### src/rtl/grf_wport_arbiter.sv
// Single GRF write-port arbiter: W-stage writeback (primary) vs. queued secondary results.
// Optional commit trace enabled by defining GRF_WLOG_EN.
module grf_wport_arbiter #(
  parameter int DEPTH    = 2,
  parameter int WAIT_MAX = 4
) (
  input  logic        clk,
  input  logic        clr,
  input  logic        wb_we,
  input  logic [4:0]  wb_a3,
  input  logic [31:0] wb_wd,
  input  logic [31:0] wb_pc,
  output logic        wb_stall,
  input  logic        ex_valid,
  output logic        ex_ready,
  input  logic [4:0]  ex_a3,
  input  logic [31:0] ex_wd,
  input  logic [31:0] ex_pc,
  input  logic [4:0]  q_a,
  output logic        q_hit,
  output logic        grf_we,
  output logic [4:0]  grf_a3,
  output logic [31:0] grf_wd,
  output logic [31:0] grf_pc,
  output logic [31:0] commit_cnt
);

  localparam int PW = $clog2(DEPTH);
  localparam int CW = PW + 1;
  localparam int WW = (WAIT_MAX < 1) ? 1 : $clog2(WAIT_MAX + 1);

  logic [4:0]       a3_q [DEPTH];
  logic [31:0]      wd_q [DEPTH];
  logic [31:0]      pc_q [DEPTH];
  logic [DEPTH-1:0] valid_q, valid_d;
  logic [PW-1:0]    rd_ptr_q, rd_ptr_d, wr_ptr_q, wr_ptr_d;
  logic [CW-1:0]    count_q, count_d;
  logic [WW-1:0]    wait_q, wait_d;
  logic [31:0]      commit_q, commit_d;

  logic wreq_s, empty_s, grant_w_s, grant_h_s, stall_s, push_s, hit_s;

  assign wreq_s  = wb_we && (wb_a3 != 5'd0);
  assign empty_s = (count_q == {CW{1'b0}});

  // Arbitration: W wins unless the queued head has been bypassed WAIT_MAX times.
  always_comb begin
    grant_w_s = 1'b0;
    grant_h_s = 1'b0;
    stall_s   = 1'b0;
    if (clr) begin
      grant_w_s = 1'b0;
    end else if (empty_s) begin
      grant_w_s = wreq_s;
    end else if (!wreq_s) begin
      grant_h_s = 1'b1;
    end else if (wait_q < WW'(WAIT_MAX)) begin
      grant_w_s = 1'b1;
    end else begin
      grant_h_s = 1'b1;
      stall_s   = 1'b1;
    end
  end

  // Write-port mux and hazard lookup over every valid slot.
  always_comb begin
    grf_we = grant_w_s || grant_h_s;
    grf_a3 = 5'd0;
    grf_wd = 32'd0;
    grf_pc = 32'd0;
    if (grant_w_s) begin
      grf_a3 = wb_a3;
      grf_wd = wb_wd;
      grf_pc = wb_pc;
    end else if (grant_h_s) begin
      grf_a3 = a3_q[rd_ptr_q];
      grf_wd = wd_q[rd_ptr_q];
      grf_pc = pc_q[rd_ptr_q];
    end else begin
      grf_a3 = 5'd0;
    end
    hit_s = 1'b0;
    for (int i = 0; i < DEPTH; i++) begin
      hit_s = hit_s | (valid_q[i] && (a3_q[i] == q_a));
    end
  end

  assign ex_ready   = !clr && (count_q < CW'(DEPTH));
  assign push_s     = ex_valid && ex_ready && (ex_a3 != 5'd0);
  assign q_hit      = !clr && hit_s && (q_a != 5'd0);
  assign wb_stall   = stall_s;
  assign commit_cnt = commit_q;

  // Next-state for FIFO bookkeeping, starvation counter and commit counter.
  always_comb begin
    valid_d  = valid_q;
    rd_ptr_d = rd_ptr_q + PW'(grant_h_s);
    wr_ptr_d = wr_ptr_q + PW'(push_s);
    count_d  = count_q + CW'(push_s) - CW'(grant_h_s);
    commit_d = commit_q + 32'(grf_we);
    if (grant_h_s) begin
      valid_d[rd_ptr_q] = 1'b0;
    end else begin
      valid_d = valid_q;
    end
    if (push_s) begin
      valid_d[wr_ptr_q] = 1'b1;
    end else begin
      valid_d = valid_d;
    end
    if (empty_s || grant_h_s) begin
      wait_d = {WW{1'b0}};
    end else if (grant_w_s) begin
      wait_d = wait_q + WW'(1);
    end else begin
      wait_d = wait_q;
    end
  end

  // Control state; clr discards every pending entry.
  always_ff @(posedge clk or posedge clr) begin
    if (clr) begin
      valid_q  <= {DEPTH{1'b0}};
      rd_ptr_q <= {PW{1'b0}};
      wr_ptr_q <= {PW{1'b0}};
      count_q  <= {CW{1'b0}};
      wait_q   <= {WW{1'b0}};
      commit_q <= 32'd0;
    end else begin
      valid_q  <= valid_d;
      rd_ptr_q <= rd_ptr_d;
      wr_ptr_q <= wr_ptr_d;
      count_q  <= count_d;
      wait_q   <= wait_d;
      commit_q <= commit_d;
    end
  end

  // Payload storage needs no reset: slots are qualified by valid_q.
  always_ff @(posedge clk) begin
    if (push_s) begin
      a3_q[wr_ptr_q] <= ex_a3;
      wd_q[wr_ptr_q] <= ex_wd;
      pc_q[wr_ptr_q] <= ex_pc;
    end
  end

`ifdef GRF_WLOG_EN
  // Commit trace in the grader format.
  always_ff @(posedge clk) begin
    if (grf_we) begin
      $display("%d@%h: $%d <= %h", commit_q + 32'd1, {20'h00003, grf_pc[11:0]}, grf_a3, grf_wd);
    end
  end
`endif

endmodule

### config.mk
export PLATFORM = asap7
export DESIGN_NAME = grf_wport_arbiter
export DESIGN_NICKNAME = d
export VERILOG_FILES = /design/src/rtl/grf_wport_arbiter.sv
export SDC_FILE = /design/constraint.sdc
export NUM_CORES = 1
export LEC_CHECK = 0
export BUFFER_PORTS_ARGS = -buffer_cell BUFx2_ASAP7_75t_R
export CORE_ASPECT_RATIO = 2
export CORE_MARGIN = 3
export CORE_UTILIZATION = 54
export CORNER = TC
export CTS_CLUSTER_SIZE = 24
export DETAILED_ROUTE_END_ITERATION = 12
export HOLD_SLACK_MARGIN = 8.0
export PLACE_DENSITY = 0.82
export SYNTH_ARGS = -nofsm -noshare
export SYNTH_HDL_FRONTEND = slang
export SYNTH_SLANG_ARGS = --single-unit
### constraint.sdc
# times in ps, capacitances in fF
create_clock -name clk -period 420 [get_ports clk]
set_input_delay 21 -clock clk [delete_from_list [all_inputs] [get_ports clk]]
set_output_delay 21 -clock clk [all_outputs]
set_load 2 [all_outputs]
==> results of run 1 <==
[cells in the final DEF, fill, tap and decap left out, types with 7 or more instances in the layout]
cell           n
DFFASRHQNx1   41
BUFx2        599
OR4x1         12
OR3x1         22
BUFx10        19
INVx1         38
TIEHIx1       41
AO21x1       142
XNOR2x2       26
AO32x1        69
AND2x2         9
NAND2x1      142
OR2x2         11
OA21x2         7
NOR2x1       147
DFFHQNx1     138
[worst max-delay path, cell delays in order, from the launching register on]
cell and delay (ps):
DFFASRHQNx1 81, NAND2x1 28, OA211x2 66, BUFx6f 34, AO32x1 43, BUFx2 24
[where the power goes]
| group | switching, mW | leakage [nW] | internal [mW] |
|---|---|---|---|
| sequential | 0.224 | 38.9 | 0.909 |
| combinational | 0.515 | 87.4 | 0.615 |
| clock | 0.206 | 8.93 | 0.271 |
| total | 0.945 | 135 | 1.79 |
[what timing repair did]
action / in CTS / in global routing
setup buffers: 0 / 0
resized for setup: 0 / 1
setup endpoints to repair: 0 / 43
hold endpoints to repair: 155 / 58
hold buffers: 267 / 80
[cell type report]
| cell class | instances | area, um^2 | share of cell area [%] |
|---|---|---|---|
| repair buffers | 610 | 45.1 | 25.8 |
| multi-input cells | 618 | 59.5 | 34.0 |
| clock buffers | 24 | 5.19 | 2.97 |
| flip-flops and latches | 179 | 55.8 | 31.9 |
| clock inverters | 8 | 1.28 | 0.733 |
| well taps | 154 | 4.49 | 2.57 |
| inverters | 40 | 1.79 | 1.02 |
| tie cells | 41 | 1.79 | 1.02 |
[final timing paths]
| kind | startpoint | slack [ps] | to |
|---|---|---|---|
| min in group asynchronous | clr | 36 | valid_q[0] |
| worst min-delay path | ex_a3[4] | 10 | a3_q[1][4] |
| worst max register to register | count_q[1] | 68 | pc_q[1][8] |
| max in group asynchronous | clr | 332 | commit_cnt[28] |
| worst min register to register | commit_cnt[15] | 64 | commit_cnt[15] |
| worst max-delay path | count_q[1] | 15 | grf_pc[4] |
[logic make-up after synthesis]
kind of cell           Yosys count  synth area share [%]
XOR/XNOR                        30                  3.98
buffers and inverters          103                  5.31
other                            1                0.0359
AO/OA/AOI/OAI                  234                  19.1
AND/OR/NAND/NOR                353                  25.8
flip-flops                     179                  45.8
[through the flow]
step	std cells	hold slack, ps	setup slack [ps]	area, um^2
after floorplan	940	29.2	104	123
final	1674	10.4	14.9	175
after detailed placement	1294	47.7	89.1	143
after global placement	1294	47.2	91.9	143
after global routing	1674	6.59	3.31	175
after CTS	1593	-45.7	2.71	169
[sequential cells by signal, summed over array words and instances (netlist names)]
signal	count
a3_q	10
valid_q	2
wr_ptr_q	1
commit_cnt	32
count_q	2
wait_q	3
wd_q	64
pc_q	64
rd_ptr_q	1
[layer usage]
layer / wire length [um] / up-vias
M2: 1210 / 5884
M3: 1900 / 997
M6: 3 / 0
M7: 0 / -
M4: 625 / 177
M1: - / 4224
M5: 281 / 6
==> reports/metrics.yaml, run 1 <==
numClockSinks: 179
period_share_pct: 96.5
drt_first_pass_iters: 4
synth_top_flop_cell: "DFFHQNx1"
cts_made_buffers: 17
final_util_pct: 79.5
die_h_um: 27.2
grtUsagem2_pct: 17.4
grt_max_degree: 81
num_rows: 77
cts_tree: "built"
drc: 0
start_kind: "flop"
peakVddDrop_v: 0.00799
grt_overflow: 0
ys_top_cells_by_area: "DFFHQNx1, DFFASRHQNx1, NOR2x1, AO21x1, NAND2x1"
h-tree-depth: 4
slew_headroom_pct: 43.0
clock_path_buffers: 2
rsz0062_at_grt: "false"
die_area_um2: 452
synth-async-reset-ratio_pct: 22.9
final-setup-viol-count: 0
diodes: 0
cp_data_arrival_time_ps: 384
synth_top_area_share_pct: 33.1
fmax_ghz: 2.47
worstSetupPathType: "flop to primary output"
maxSlewViolCount: 0
p_leak_nw: 135
hold_violations: 0
netlist_area_um2: 122
synth-seq-area-share_pct: 45.8
insertion_delay_ps: 88
fillers: 843
synth_cell_type_count: 30
grt.busiest_layer: "M3"
grt_use_m3_pct: 18.7
hold_depth: 5
timing.setup.tns_ps: 0
gr-usage-all-layers_pct: 9.58
yosys_warnings: 1
grtUsagem4_pct: 6.59
grt_pass1_vias: 10100
status: "complete, no violations"
place_congestion: 0.572
numPortBuffers: 251
drive_above_1_share_pct: 46.2
tightest_slew_ps: 183
wire_per_inst_um: 2.40
routed_wirelength_um: 4020
nNetsFinal: 1654
ioPinCount: 252
ys_top_cells_by_count: "NOR2x1, AO21x1, NAND2x1, DFFHQNx1, AO32x1"
ant_nets: 0
maxCapViolCount: 0
min_period_ps: 405
end_kind: "primary output"
dp_hpwl_um: 2520
required_ps: 399
synthCells: 900
synth_area_per_cell_um2: 0.135
path_max_fanout: 32
synth.largest_area_cell: "DFFHQNx1"
ys_ff_latch: 179
initial_core_util_pct: 55.3
powerDensity_nw_per_um2: 15700
synth.most_common_cell: "NOR2x1"
drt_first_iter_violations: 337
clk_pin_slew_ps: 19
core_um2: 220
skew_ps: 7.02
cts_root_buffer: "BUFx4"
power_mw: 2.74
r2r_cells: 7
viasPerCell: 6.74
area_growth_pct: 43.8
vias: 11300
grt_pass1_wl_um: 5540
die_x_um: 16.6
holdCritPathClass: "input pin to flop"
No activity file was read; power rests on OpenSTA's default activity.
==> run 2: changes to the inputs <==
--- a/config.mk
+++ b/config.mk
@@ -8,12 +8,13 @@
 export BUFFER_PORTS_ARGS = -buffer_cell BUFx2_ASAP7_75t_R
 export CORE_ASPECT_RATIO = 2
 export CORE_MARGIN = 3
-export CORE_UTILIZATION = 54
+export CORE_UTILIZATION = 45
 export CORNER = TC
 export CTS_CLUSTER_SIZE = 24
 export DETAILED_ROUTE_END_ITERATION = 12
 export HOLD_SLACK_MARGIN = 8.0
-export PLACE_DENSITY = 0.82
+export PLACE_DENSITY = 0.71
+export RECOVER_POWER = 50
 export SYNTH_ARGS = -nofsm -noshare
 export SYNTH_HDL_FRONTEND = slang
 export SYNTH_SLANG_ARGS = --single-unit
==> run 2 against run 1 <==
Global-route usage down 1.3 points. Routed wire length down 11%. Cell area down 2.3%. Register-to-register slack worse by 48 ps. Sequential power about the same. Count of clock-buffer cells in the layout up 2. Sequential cell count unchanged.
==> reports/metrics.yaml, run 2 (synthesis results as in run 1) <==
tightest_slew_ps: 278
final-setup-viol-count: 0
m4_length_um: 634
final_cell_mix: "BUFx2, NOR2x1, NAND2x1, AO21x1, DFFHQNx1"
wl_m3_um: 1600
cts_tree: "built"
grt_max_degree: 81
path_max_fanout: 49
grt_pass1_vias: 9824
maxSlewViolCount: 0
dp_hpwl_um: 2530
worstSetupPathType: "flop to primary output"
ant_nets: 0
insertion_delay_ps: 79
r2r-end: "pc_q[1][1]"
power_mw: 2.76
viasPerCell: 6.39
ioPinCount: 252
nNetsFinal: 1589
placed_area_um2: 144
numClockSinks: 179
drt-m2-wl_um: 1140
final_common_cell: "BUFx2"
hold_depth: 5
wire_per_inst_um: 2.20
comb_power_share_pct: 39.8
drt_first_iter_violations: 266
grt_pass1_wl_um: 5330
cts_made_buffers: 17
dpl_worst_slack_ps: 85.4
p_clk_share_pct: 19.5
start_kind: "flop"
period_share_pct: 97.2
cts_root_buffer: "BUFx8"
clk_pin_slew_ps: 13
powerDensity_nw_per_um2: 16200
hp-start: "clr"
routed_wirelength_um: 3580
numPortBuffers: 251
slew_headroom_pct: 13.1
drive_above_1_share_pct: 43.6
pwr-share-seq_pct: 40.8
sw_frac_of_total_pct: 33.0
skew_ps: 5.84
die_h_um: 29.3
finalWorstSetupSlack_ps: 11.9
min_period_ps: 408
gr-usage-all-layers_pct: 8.25
h-tree-depth: 4
end_kind: "primary output"
power_switching_mw: 0.911
area_growth_pct: 40.5
maxCapViolCount: 0
fmax_ghz: 2.45
place_congestion: 0.559
peakVddDrop_v: 0.00486
die_area_um2: 516
intPower_mw: 1.85
drt_first_pass_iters: 4
diodes: 0
p_leak_nw: 132
r2r_cells: 7
core_um2: 265
vias: 10400
die_x_um: 17.6
required_ps: 399
initial_core_util_pct: 45.9
hold_violations: 0
clock_path_buffers: 2
holdCritPathClass: "input pin to flop"
cp_data_arrival_time_ps: 387
finish.instance_area_um2: 171
fillers: 1345
hold_end: "wait_q[1]"
num_rows: 85
r2r-start: "count_q[1]"
drc: 0
status: "complete, no violations"
r2r_slack_ps: 20
grt_overflow: 0
-- run 2: cell count changes in the layout (fill, tap and decap cells not counted), sizes merged --
cell,change
BUF,-62
INV,-1
CKINVDC,-2
OA211,-1
-- run 2: worst max-delay path by stage --
stage | from | to | slack [ps] | depth (start not counted)
final | count_q[0] | grf_wd[1] | 12 | 5
after global placement | count_q[1] | commit_cnt[20] | 91 | 6
after floorplan | count_q[1] | commit_cnt[19] | 104 | 8
after CTS | count_q[1] | grf_a3[1] | 10 | 5
after detailed placement | count_q[1] | commit_cnt[20] | 85 | 6
after global routing | count_q[0] | grf_wd[1] | -1 | 5
-- run 2: timing repair --
item | in CTS | in global routing
resized for setup | 0 | 1
hold buffers | 270 | 9
hold endpoints to repair | 156 | 5
setup buffers | 0 | 1
setup endpoints to repair | 0 | 17
-- run 2: layout make-up --
class / count / area, um^2 / share of cell area (%)
clock buffer: 26 / 6.60 / 3.86
clock inverter: 5 / 0.452 / 0.264
inverter: 40 / 1.78 / 1.04
multi-input combinational: 617 / 59.4 / 34.7
sequential: 179 / 55.8 / 32.6
tap: 170 / 4.96 / 2.90
tie: 41 / 1.79 / 1.05
timing repair buffer: 546 / 40.2 / 23.5
-- run 2: power by group through the flow --
| stage | clock network [mW] | registers [mW] | logic (mW) |
|---|---|---|---|
| after floorplan | 0 | 1.12 | 0.773 |
| after global placement | 0 | 1.14 | 0.943 |
| after detailed placement | 0 | 1.14 | 0.946 |
| after CTS | 0.543 | 1.13 | 1.09 |
| after global routing | 0.557 | 1.14 | 1.15 |
| final | 0.537 | 1.13 | 1.10 |
-- run 2: through the flow --
step                      TNS (ps)  hold slack, ps  utilization [%]  cells
after detailed placement         0            43.5             54.3   1313
after global routing         -1.82            8.69             64.5   1624
after global placement           0            43.3             54.3   1313
final                            0            12.0             64.5   1624
after CTS                        0           -35.0             64.3   1614
after floorplan                  0            29.2                -    940
-- run 2: worst max-delay path, cell delays in order, from the launching register on --
cell         delay [ps]
DFFASRHQNx1          77
AO21x1               34
AND4x1               36
BUFx3                42
AO32x1               52
BUFx2                25
-- run 2: layer usage --
layer  global-route usage [%]  part of all wire (%)
M2                       15.1                    32
M3                       15.6                    45
M6                          0                     0
M4                       6.46                    18
M7                          0                     0
M5                       3.57                   5.8
==> run 3: changes to the inputs <==
--- a/config.mk
+++ b/config.mk
@@ -15,6 +15,7 @@
 export HOLD_SLACK_MARGIN = 8.0
 export PLACE_DENSITY = 0.71
 export RECOVER_POWER = 50
+export SKIP_CTS_REPAIR_TIMING = 1
 export SYNTH_ARGS = -nofsm -noshare
 export SYNTH_HDL_FRONTEND = slang
 export SYNTH_SLANG_ARGS = --single-unit
==> constraint.sdc (replaced) <==
# times in ps, capacitances in fF
create_clock -name clk -period 420 [get_ports clk]
set_input_delay 63 -clock clk [delete_from_list [all_inputs] [get_ports clk]]
set_output_delay 63 -clock clk [all_outputs]
set_load 2 [all_outputs]
==> run 3 against run 2 <==
The flow now finishes with violations (slew limit). Critical path depth down 1. Via count down 10%. Clock power up 17%. Cell area down 7.1%. Die area unchanged. Worst hold slack better by 8.0 ps.
==> reports/metrics.yaml, run 3 (synthesis results as in run 1) <==
core_um2: 265
cts_root_buffer: "BUFx8"
clock_path_buffers: 2
multi_input_area_um2: 59.6
drt_first_pass_iters: 4
peakVddDrop_v: 0.00530
die_area_um2: 516
min_period_ps: 407
routed_wirelength_um: 3310
end_kind: "primary output"
finalWorstSetupSlack_ps: 12.9
finish.instance_area_um2: 159
die_h_um: 29.3
fillers: 1359
dpl_worst_slack_ps: 34.1
initial_core_util_pct: 45.9
final_cell_mix: "BUFx2, NOR2x1, AO21x1, NAND2x1, DFFHQNx1"
maxCapViolCount: 0
powerDensity_nw_per_um2: 17200
layout.area.seq_um2: 55.8
gr-usage-all-layers_pct: 7.59
cts_made_buffers: 17
period_share_pct: 96.9
required_ps: 357
path_max_fanout: 71
ant_nets: 0
numClockSinks: 179
grt_overflow: 0
crit_path_max_incr_delay_ps: 73
drc: 0
p_leak_nw: 121
holdCritPathClass: "input pin to flop"
area_growth_pct: 30.5
slew_headroom_pct: -3.40
diodes: 0
cp_data_arrival_time_ps: 344
status: "complete, but fails checks"
dp_hpwl_um: 2560
drive_above_1_share_pct: 34.9
start_kind: "flop"
insertion_delay_ps: 79
grt_pass1_wl_um: 4890
drt_first_iter_violations: 267
placed_area_um2: 144
maxSlewViolCount: 38
tightest_slew_ps: 331
final_common_cell: "BUFx2"
cp_slowest_cell: "DFFASRHQNx1"
grt_pass1_vias: 8605
violations: "slew limit"
cts_tree: "built"
cp_num_buf_inv: 2
num_rows: 85
skew_ps: 5.75
cpLargestDelayFamily: "buffers and inverters"
clk_pin_slew_ps: 16
cp_cell_sequence: "BUFx6f, NAND2x1, AO32x1, BUFx2"
grt_max_degree: 75
place_congestion: 0.559
rsz0062_at_grt: "false"
hold_violations: 0
worstSetupPathType: "flop to primary output"
ioPinCount: 252
final-setup-viol-count: 0
numPortBuffers: 251
h-tree-depth: 4
viasPerCell: 6.54
wire_per_inst_um: 2.33
fmax_ghz: 2.46
die_x_um: 17.6
nNetsFinal: 1384
vias: 9291
-- run 3: metrics by stage --
step / utilization, % / setup TNS [ps] / std cells / hold slack, ps / power [mW]
6_report: 59.9 / 0 / 1420 / 20.0 / 2.73
5_1_grt: 59.9 / 0 / 1420 / 17.0 / 2.82
4_1_cts: 57.8 / -1151 / 1344 / -1.25 / 2.72
3_5_place_dp: 54.2 / 0 / 1312 / 63.4 / 2.09
3_3_place_gp: 54.2 / 0 / 1312 / 62.7 / 2.09
2_1_floorplan: - / 0 / 940 / 59.9 / 1.89
-- run 3: where the power goes --
group	total, mW	switching (mW)	internal, mW	leakage (nW)
Sequential	1.12	0.212	0.912	38.9
Clock	0.627	0.233	0.394	13.1
Combinational	0.977	0.461	0.516	68.7
-- run 3: cell type report --
class | count | share of cell area [%]
multi-input combinational | 617 | 37.5
sequential | 179 | 35.1
timing repair buffer | 341 | 16.0
clock buffer | 23 | 4.64
tap | 170 | 3.12
clock inverter | 9 | 1.31
inverter | 40 | 1.13
tie | 41 | 1.13
-- run 3: path summary, 6_finish.rpt --
| check | startpoint | endpoint | slack [ps] | cells past startpoint |
|---|---|---|---|---|
| min in group asynchronous | clr | valid_q[0] | 30 | 3 |
| hold / removal | ex_pc[0] | pc_q[1][0] | 20 | 3 |
| setup / recovery | rd_ptr_q | grf_pc[31] | 13 | 4 |
| max in group asynchronous | clr | commit_cnt[11] | 253 | 4 |
| hold reg to reg | commit_cnt[15] | commit_cnt[15] | 63 | 1 |
| setup reg to reg | count_q[1] | pc_q[0][9] | 24 | 6 |
-- run 3: routing by layer --
layer | GRT usage (%) | share of wire [%] | routed length (um) | vias up
M7 | 0 | 0 | 0 | -
M6 | 0 | 0 | 0 | 0
M5 | 3.63 | 6.3 | 207 | 0
M4 | 5.85 | 16 | 527 | 116
M3 | 13.6 | 44 | 1450 | 567
M2 | 14.5 | 34 | 1130 | 4927
M1 | - | - | - | 3681
-- run 3: worst register-to-register path, stage by stage, from the launching register on --
cell and delay, ps:
DFFASRHQNx1 66, BUFx3 26, AND4x1 42, AND2x2 29, BUFx2 111, NOR2x1 85, AO21x1 29
